`src/rtl/parity_tx.sv`:
```
// Parity encoder with a 2-entry skid buffer between a valid/grant upstream and downstream.
// Adds one parity bit per word, with a one-shot parity-corruption hook and a transfer counter.
module parity_tx #(
    parameter int unsigned DATA_WIDTH = 17,
    parameter logic        PARITY     = 1'b1,
    parameter logic        P_BIT      = 1'b1
) (
    input  logic                  clk,
    input  logic                  rst,
    input  logic                  valid_in,
    output logic                  grant_out,
    input  logic [DATA_WIDTH-2:0] payload_in,
    output logic                  valid_out,
    input  logic                  grant_in,
    output logic [DATA_WIDTH-1:0] data_out,
    input  logic                  err_inject,
    output logic                  inj_pending,
    output logic [15:0]           tx_count
);

    typedef enum logic [1:0] {
        EMPTY = 2'd0,
        ONE   = 2'd1,
        TWO   = 2'd2
    } state_t;

    state_t                state;
    logic [DATA_WIDTH-1:0] skid;
    logic                  accept;
    logic                  xfer;
    logic                  par_bit;
    logic [DATA_WIDTH-1:0] enc_word;

    assign accept = valid_in & grant_out;
    assign xfer   = valid_out & grant_in;

    // Encoded form of the incoming payload, parity inverted when an injection is due.
    always_comb begin
        par_bit  = (PARITY ? ^payload_in : ~^payload_in) ^ (err_inject | inj_pending);
        enc_word = P_BIT ? {payload_in, par_bit} : {par_bit, payload_in};
    end

    // data_out doubles as the head entry so it holds its value once the buffer drains.
    always_ff @(posedge clk) begin
        if (rst) begin
            state       <= EMPTY;
            grant_out   <= 1'b0;
            valid_out   <= 1'b0;
            data_out    <= '0;
            skid        <= '0;
            inj_pending <= 1'b0;
            tx_count    <= '0;
        end else begin
            if (xfer) begin
                tx_count <= tx_count + 16'd1;
            end
            if (accept) begin
                inj_pending <= 1'b0;
            end else if (err_inject) begin
                inj_pending <= 1'b1;
            end

            case (state)
                EMPTY: begin
                    grant_out <= 1'b1;
                    valid_out <= accept;
                    if (accept) begin
                        data_out <= enc_word;
                        state    <= ONE;
                    end
                end
                ONE: begin
                    case ({accept, xfer})
                        2'b11: begin
                            data_out  <= enc_word;
                            grant_out <= 1'b1;
                            valid_out <= 1'b1;
                        end
                        2'b10: begin
                            skid      <= enc_word;
                            state     <= TWO;
                            grant_out <= 1'b0;
                            valid_out <= 1'b1;
                        end
                        2'b01: begin
                            state     <= EMPTY;
                            grant_out <= 1'b1;
                            valid_out <= 1'b0;
                        end
                        default: begin
                            grant_out <= 1'b1;
                            valid_out <= 1'b1;
                        end
                    endcase
                end
                TWO: begin
                    valid_out <= 1'b1;
                    if (xfer) begin
                        data_out  <= skid;
                        state     <= ONE;
                        grant_out <= 1'b1;
                    end else begin
                        grant_out <= 1'b0;
                    end
                end
                default: begin
                    state     <= EMPTY;
                    grant_out <= 1'b1;
                    valid_out <= 1'b0;
                end
            endcase
        end
    end

endmodule

```
`config.mk`:
```
export PLATFORM = ihp-sg13g2
export DESIGN_NAME = parity_tx
export DESIGN_NICKNAME = d
export VERILOG_FILES = /design/src/rtl/parity_tx.sv
export SDC_FILE = /design/constraint.sdc
export NUM_CORES = 1
export LEC_CHECK = 0
export BUFFER_PORTS_ARGS = -buffer_cell sg13g2_buf_1
export CAP_MARGIN = 20
export CORE_MARGIN = 20
export CORE_UTILIZATION = 50
export DETAILED_ROUTE_END_ITERATION = 10
export HOLD_SLACK_MARGIN = 0.12
export PLACE_DENSITY = 0.84
export RECOVER_POWER = 25
export SYNTH_ARGS = -nofsm -noshare
export SYNTH_HDL_FRONTEND = slang
export SYNTH_SLANG_ARGS = --single-unit
```
`constraint.sdc`:
```
create_clock -name clk -period 1.35 [get_ports clk]
set_clock_uncertainty 0.15 [all_clocks]
set_input_delay 0.27 -clock clk [delete_from_list [all_inputs] [get_ports clk]]
set_output_delay 0.27 -clock clk [all_outputs]
set_load 0.01 [all_outputs]
```
==> results of run 1 <==
repair_timing:
item | 4_1_cts | 5_1_grt
endpoints found under the setup margin | 1 | 35
pin swaps | 1 | 0
hold buffers | 7 | 0
gates resized for setup | 1 | 7
hold endpoints to repair | 7 | 0
area by class of cell:
cell class	count	share of cell area
Sequential cell	55	0.425
Multi-Input combinational cell	211	0.337
Clock buffer	9	0.0206
Timing Repair Buffer	114	0.149
Inverter	5	0.00428
Tie cell	55	0.0628
Clock inverter	1	0.000857
power by group through the flow:
stage,Clock (W),Sequential (W),Combinational [W]
detailed placement,0,0.00234,0.000338
finish,0.000569,0.00231,0.000355
floorplan,0,0.00234,0.000192
global route,0.000657,0.00231,0.000395
CTS,0.000598,0.00230,0.000352
global placement,0,0.00233,0.000326
layer usage:
layer,up-vias,track usage,share of wire
Metal5,-,0,0.0046
Metal1,1262,-,-
Metal4,3,0.000719,0.029
Metal2,967,0.171,0.54
Metal3,46,0.103,0.43
cell usage in the layout (no fill, tap or decap), drive strengths merged:
cell,netlist,layout
a21oi,22,22
a21o,2,2
xnor2,19,19
o21ai,6,6
nand2b,2,2
nand3,7,7
nor4,3,3
nor3,16,16
nor2,53,53
and4,3,3
nand2,41,41
inv,5,6
dfrbpq,55,55
mux2,17,17
dlygate4sd3,0,7
tiehi,1,55
buf,16,116
xor2,12,12
nor2b,2,2
and2,2,2
nand4,4,4
cell families (layout without fill, tap and decap cells):
kind of cell              Yosys count  count (layout)
muxes                              17              17
DFF                                55              55
AOI/OAI and AO/OA                  30              30
other                               1              55
xor gates and xnor gates           31              31
buffers and inverters              21             129
and+or+nand+nor                   133             133
worst max-delay path, cell delays in order, from the launching register on:
cell and delay, ns:
dfrbpq_2 0.21, nand4_1 0.16, nor4_2 0.15, and4_2 0.23, nand3_1 0.11, xor2_1 0.11
nor2_1 0.06
path summary, 6_finish.rpt:
| kind | depth (start not counted) | start | slack [ns] | end |
|---|---|---|---|---|
| worst max-delay path | 6 | valid_out$_SDFF_PP0_ | 0.04 | tx_count[14]$_SDFFE_PP0P_ |
| worst min-delay path | 4 | payload_in[3] | 0.15 | skid[4]$_SDFFE_PP0P_ |
| worst max register to register | 6 | valid_out$_SDFF_PP0_ | 0.04 | tx_count[14]$_SDFFE_PP0P_ |
| worst min register to register | 2 | skid[13]$_SDFFE_PP0P_ | 0.15 | skid[13]$_SDFFE_PP0P_ |
state kept, by name (all words and copies together), names as in the netlist:
name / count
data_out: 17
tx_count: 16
state: 2
skid: 17
grant_out: 1
inj_pending: 1
valid_out: 1
through the flow:
stage	total power, W	hold slack, ns	cell area [sq um]
after floorplan	0.00254	0.127	5350
final	0.00323	0.151	6350
after CTS	0.00325	0.132	6320
after global routing	0.00336	0.135	6350
after detailed placement	0.00267	0.141	6070
after global placement	0.00266	0.134	6070
==> results.toml, run 1 <==
[synth]
synth_top_area_frac = 0.543
synthFlopType = "dfrbpq_1"
synth_compound_area_frac = 0.0563
seq_area_frac_synth = 0.543
synth.top_cells.by_count = "dfrbpq_1 (55), nor2_1 (53), nand2_1 (41)"
synthCells = 288
synth_area_sq_um = 4960
synthMuxAreaShare = 0.0622
synthTopCellsByArea = "dfrbpq_1 (54%), nor2_1 (7.8%), mux2_1 (6.2%), nand2_1 (6.0%), xnor2_1 (5.6%)"
yosysTopAreaCell = "dfrbpq_1"
yosys_warnings = 1
yosys.cell_types.count = 23
synthSimpleGateAreaFrac = 0.217
synth_comb_area_leader = "simple AND/OR/NAND/NOR gates"
yosysMostFrequentCell = "dfrbpq_1"
syn_area_per_cell_sq_um = 17.2
synth_xor_area_frac = 0.0907
synth_seq_cells = 55

[clock_network]
cts_sinks = 55
cts_tree = "built"
postCtsSetupBuffers = 0
cts_buffers = 9
htree_levels = 3
clockRootBuffer = "buf_4"
clkLatencyLatePin_ns = 0.23
cts_max_path_buffers = 2
clkTransAtPathRegs_ns = 0.05

[drt]
drt-total-wl_um = 9300
firstDrtPassIters = 4
wl_per_cell_um = 20.7
drtIter0Drc = 140
drt-metal2-wl_um = 5030
via_count = 2278
via_per_inst = 5.06
drc = 0
metal3RoutedLength_um = 3950
drtAntennaViolNets = 0
route.metal4.wl_um = 272

[sta]
finalSetupTns_ns = 0
maxSlewHeadroom = 0.932
tightest_slew_ns = 0.169
setup_slack_ns = 0.0370
finalCritPeriodShare = 0.973
report.final.slew_viol_count = 0
rsz0062_at_grt = "yes"
fmax_mhz = 762
setup_viol = 0
drv_fanout = 0
hold_viol_final = 0
layout_min_cycle_time_ns = 1.31

[floorplanning]
start_util = 0.529
ioPinCount = 57
die_w_um = 140
fp.dieH_um = 140
rows = 25
die_area_sq_um = 19500
core_area_sq_um = 9390
taps = 0

[placed_design]
place_inst = 433
place_ws_ns = -0.129
hpwlAfterDp_um = 7370
gp_congestion = 0.522
port_buffers = 56

[power]
vdd.ir_drop.worst_uv = 6530
leakage_nw = 219
p_comb_frac = 0.110
p_clk_frac = 0.176
switchingPower_w = 0.000538
seqPwrFrac = 0.714
p_int_w = 0.00269
cellPowerDensity_nw_per_um2 = 508
switching_share = 0.167

[worst_hold_path]
hold_path_class = "primary input to flip-flop"

[cells_and_area]
drive_gt1_frac = 0.0667
num-fill-cells = 468
seq_area_sq_um = 2700
nets = 472
utilization = 0.677
diodes = 0
syn_to_final_growth_pct = 28.0
multi_input_area_sq_um = 2140
fin_cells = 450

[grt]
grt_pass1_wl_um = 14600
grt_overflow = 0
antenna_found_initial = 0
first_global_vias = 2417
track_usage = 0.0664
grt_max_degree = 9

[worst_setup_path]
cp-end-kind = "flip-flop"
critPathRequiredTime_ns = 1.30
crit_fanout = 5
worstSetupPathType = "flip-flop to flip-flop"
crit_path_start_kind = "flip-flop"
critPathArrivalTime_ns = 1.27

[status]
status = "complete, no violations"

[flow_run]
maxCapViolCount = 0
Power figures use the tool's default switching activity.
==> run 2: changes to the inputs <==
SETUP_SLACK_MARGIN = 0.05   (was unset)
==> run 2 against run 1 <==
Fmax fell by 2.3%; worst setup slack got worse by 0.031 ns; flip-flop and latch count is the same; clock-buffer cell count unchanged; largest cell class unchanged; sequential power about the same; clock power rose by 3%; critical path depth unchanged; global-route usage grew 0.54 points.
==> results.toml, run 2 (synthesized netlist as in run 1, its figures left out) <==
[status]
status = "complete, no violations"

[cells_and_area]
largestRegisters = "data_out: 17 flops, skid: 17 flops, tx_count: 16 flops"
layout_common_cells = "buf_1 (111), tiehi (55), nor2_1 (51), dfrbpq_1 (51), nand2_1 (37)"
num-fill-cells = 425
diodes = 0
seq_area_sq_um = 2700
utilization = 0.696
multi_input_area_sq_um = 2170
nets = 488
drive_gt1_frac = 0.0837
syn_to_final_growth_pct = 31.7
final_common_cell = "buf_1"

[sta]
layout_min_cycle_time_ns = 1.34
tightest_slew_ns = 0.175
setup_slack_ns = 0.00595
hold_viol_final = 0
setup_viol = 0
report.final.slew_viol_count = 0
drv_fanout = 0
finalSetupTns_ns = 0
finalCritPeriodShare = 0.996
maxSlewHeadroom = 0.930
fmax_mhz = 744
hold_slack_ns = 0.149
rsz0062_at_grt = "yes"

[drt]
via_count = 2414
firstDrtPassIters = 4
drtIter0Drc = 122
drc = 0
drt-total-wl_um = 9940
via_per_inst = 5.18
drtAntennaViolNets = 0
wl_per_cell_um = 21.3

[grt]
grt_max_degree = 9
antenna_found_initial = 0
grt_pass1_wl_um = 15700
first_global_vias = 2450
track_usage = 0.0718
grt_overflow = 0

[placed_design]
place_ws_ns = -0.130
hpwlAfterDp_um = 7790
port_buffers = 56
gp_congestion = 0.484

[floorplanning]
die_area_sq_um = 19500
fp.dieH_um = 140
die_w_um = 140
taps = 0
start_util = 0.529
rows = 25
ioPinCount = 57
core_area_sq_um = 9390

[worst_setup_path]
crit_path_start_kind = "flip-flop"
rr_worst_depth = 6
worstSetupPathType = "flip-flop to flip-flop"
crit_chain = "nand4_1, nor4_2, and4_2, nand3_1, xor2_1, nor2_1"
slowest_delay_ns = 0.23
crit_fanout = 4
critPathRequiredTime_ns = 1.31
crit_slowest_cell = "and4_2"
cp-end-kind = "flip-flop"
critPathArrivalTime_ns = 1.31

[clock_network]
clkTransAtPathRegs_ns = 0.05
htree_levels = 3
cts_max_path_buffers = 2
clkLatencyLatePin_ns = 0.24
cts_buffers = 9
cts_sinks = 55
cts_tree = "built"
clockRootBuffer = "buf_4"

[power]
total_power_w = 0.00327
vdd.ir_drop.worst_uv = 5220
cellPowerDensity_nw_per_um2 = 500
leakage_nw = 216

[worst_hold_path]
hold_path_class = "primary input to flip-flop"
min_path_cells = 4

[flow_run]
maxCapViolCount = 0
==> run 2: cell count changes in the layout (fill, tap and decap cells not counted), sizes merged <==
cell	before	now
buf	116	132
==> run 2: per-stage QoR <==
stage	instances	cell area [sq um]
4_1_cts	459	6390
3_3_place_gp	434	6070
2_1_floorplan	342	5370
3_5_place_dp	434	6070
5_1_grt	466	6530
6_report	466	6530
==> run 2: area by class of cell <==
type,count,area share
sequential,55,0.413
multi-input combinational,211,0.332
timing repair buffer,130,0.168
tie,55,0.0611
clock buffer,9,0.0200
inverter,5,0.00417
clock inverter,1,0.000833
==> run 2: where the power goes <==
part | internal [W] | total, W | switching (W)
logic | 0.000174 | 0.000374 | 0.000200
clock network | 0.000248 | 0.000586 | 0.000338
registers | 0.00228 | 0.00231 | 0.0000248
total | 0.00271 | 0.00327 | 0.000563
==> run 2: path summary, 6_finish.rpt <==
| path | from | endpoint | slack (ns) |
|---|---|---|---|
| setup / recovery | tx_count[1]$_SDFFE_PP0P_ | tx_count[14]$_SDFFE_PP0P_ | 0.006 |
| hold / removal | payload_in[6] | skid[7]$_SDFFE_PP0P_ | 0.15 |
| setup reg to reg | tx_count[1]$_SDFFE_PP0P_ | tx_count[14]$_SDFFE_PP0P_ | 0.006 |
| hold reg to reg | skid[3]$_SDFFE_PP0P_ | skid[3]$_SDFFE_PP0P_ | 0.15 |
==> run 2: timing repair <==
action,4_1_cts,5_1_grt
endpoints found under the setup margin,13,42
setup buffers,8,11
gates resized for setup,4,19
hold buffers,7,0
pin swaps,1,6
hold endpoints to repair,7,0
==> run 2: critical path, delay by kind of cell (launching register included) <==
family	cells	cell delay (ns)
DFF	1	0.21
xor gates and xnor gates	1	0.13
and+or+nand+nor	5	0.75
==> run 2: routing by layer <==
layer,global-route usage,vias to the layer above,routed length (um)
Metal5,0,-,0
Metal4,0,0,308
Metal3,0.0971,61,3760
Metal1,-,1300,-
Metal2,0.204,1053,5870
==> run 3: changes to the inputs <==
BUFFER_PORTS_ARGS = -buffer_cell sg13g2_buf_2   (was -buffer_cell sg13g2_buf_1)
CORE_UTILIZATION = 35   (was 50)
PLACE_DENSITY = 0.63   (was 0.84)
SKIP_CTS_REPAIR_TIMING = 1   (was unset)
==> run 3 against run 2 <==
Total power increased by 0.51%; register-to-register slack improved by 0.03 ns; critical path depth unchanged; worst setup slack improved by 0.028 ns; wire length decreased by 3.9%; flip-flop and latch count unchanged; global-route usage decreased by 2.0 points; combinational power decreased by 1%; clock power increased by 4.3%; highest routed layer unchanged.
==> results.toml, run 3 (synthesized netlist as in run 1, its figures left out) <==
[status]
status = "complete, no violations"

[placed_design]
hpwlAfterDp_um = 7400
port_buffers = 56
place_inst = 424
place_area_sq_um = 6120
place_ws_ns = -0.114
gp_congestion = 0.491

[grt]
grt_max_degree = 9
grt_overflow = 0
antenna_found_initial = 0
grt_pass1_wl_um = 14900
track_usage = 0.0514
first_global_vias = 2409

[drt]
wl_per_cell_um = 21.0
metal3RoutedLength_um = 3960
route.metal4.wl_um = 35
via_per_inst = 4.96
drt-total-wl_um = 9560
drtIter0Drc = 72
firstDrtPassIters = 4
via_count = 2256
drt-metal2-wl_um = 5560
drtAntennaViolNets = 0
drc = 0

[cells_and_area]
largestRegisters = "data_out: 17 flops, skid: 17 flops, tx_count: 16 flops"
syn_to_final_growth_pct = 32.4
nets = 477
layout_common_cells = "dfrbpq_1 (55), tiehi (55), buf_1 (54)"
num-fill-cells = 826
fin_cells = 455
design_area_sq_um = 6570
drive_gt1_frac = 0.149
diodes = 0

[worst_setup_path]
cp-end-kind = "flip-flop"
reg2reg_to = "tx_count[15]$_SDFFE_PP0P_"
crit_fanout = 4
crit_slowest_cell = "and4_2"
path_depth = 6
critPathRequiredTime_ns = 1.32
crit_path_start_kind = "flip-flop"
critical_path_buf_inv_count = 0
timing.rr.start = "tx_count[0]$_SDFFE_PP0P_"
critPathArrivalTime_ns = 1.28
worstSetupPathType = "flip-flop to flip-flop"
path_common_cell = "nand4_1"
rr_worst_depth = 6
slowest_delay_ns = 0.23
crit_chain = "nand4_1, nor4_2, and4_2, nand4_1, xor2_1, nor2_1"
cp_top_family = "simple AND/OR/NAND/NOR gates"
regToRegSetupSlack_ns = 0.03

[clock_network]
cts_tree = "built"
clkLatencyLatePin_ns = 0.24
htree_levels = 3
clockRootBuffer = "buf_4"
clkTransAtPathRegs_ns = 0.05
cts_max_path_buffers = 2
cts_sinks = 55
cts_buffers = 9

[sta]
hold_viol_final = 0
report.final.slew_viol_count = 0
finalSetupTns_ns = 0
fmax_mhz = 760
setup_viol = 0
rsz0062_at_grt = "yes"
maxSlewHeadroom = 0.923
drv_fanout = 0
layout_min_cycle_time_ns = 1.32
setup_slack_ns = 0.0337
hold_slack_ns = 0.144
finalCritPeriodShare = 0.975
tightest_slew_ns = 0.193

[worst_hold_path]
hold_path_class = "primary input to flip-flop"
hp-start = "payload_in[9]"
whs_endpoint = "skid[10]$_SDFFE_PP0P_"
min_path_cells = 4

[power]
leakage_nw = 452
vdd.ir_drop.worst_uv = 6560
cellPowerDensity_nw_per_um2 = 500

[floorplanning]
die_w_um = 159
core_area_sq_um = 13400
die_area_sq_um = 25300
rows = 30
start_util = 0.369
ioPinCount = 57
fp.dieH_um = 159
taps = 0

[flow_run]
maxCapViolCount = 0
==> run 3: through the flow <==
stage / util / power (W)
2_1_floorplan: - / 0.00254
3_3_place_gp: 0.455 / 0.00268
3_5_place_dp: 0.455 / 0.00268
4_1_cts: 0.465 / 0.00328
5_1_grt: 0.489 / 0.00340
6_report: 0.489 / 0.00328
==> run 3: worst reg2reg max path, delay by kind of cell, from the launching register on <==
kind             cells  stage delay (ns)
AND/OR/NAND/NOR      5             0.73
flip-flops           1             0.19
XOR/XNOR             1             0.13
==> run 3: area by class of cell <==
cell class / instances / area (sq um) / area share
Sequential cell: 55 / 2690 / 0.410
Multi-Input combinational cell: 211 / 2160 / 0.328
Timing Repair Buffer: 119 / 1160 / 0.176
Tie cell: 55 / 399 / 0.0608
Clock buffer: 9 / 131 / 0.0199
Inverter: 5 / 27.2 / 0.00414
Clock inverter: 1 / 5.44 / 0.000829
==> run 3: worst max path at each step <==
stage	startpoint	to	slack, ns
2_1_floorplan	grant_in	tx_count[15]$_SDFFE_PP0P_	-0.04
3_3_place_gp	grant_in	tx_count[15]$_SDFFE_PP0P_	-0.07
3_5_place_dp	grant_in	tx_count[15]$_SDFFE_PP0P_	-0.11
4_1_cts	valid_out$_SDFF_PP0_	tx_count[15]$_SDFFE_PP0P_	0.02
5_1_grt	tx_count[0]$_SDFFE_PP0P_	tx_count[15]$_SDFFE_PP0P_	-0.08
6_report	tx_count[0]$_SDFFE_PP0P_	tx_count[15]$_SDFFE_PP0P_	0.03
==> run 3: report_power, final <==
group | internal [W] | total, W | switching, W
sequential | 0.00228 | 0.00230 | 0.0000229
clock | 0.000249 | 0.000611 | 0.000362
combinational | 0.000184 | 0.000370 | 0.000187
total | 0.00271 | 0.00328 | 0.000572
==> run 3: layer usage <==
layer   GRT usage  share of wire
Metal5          0              0
Metal4          0         0.0037
Metal3     0.0793           0.41
Metal2      0.132           0.58
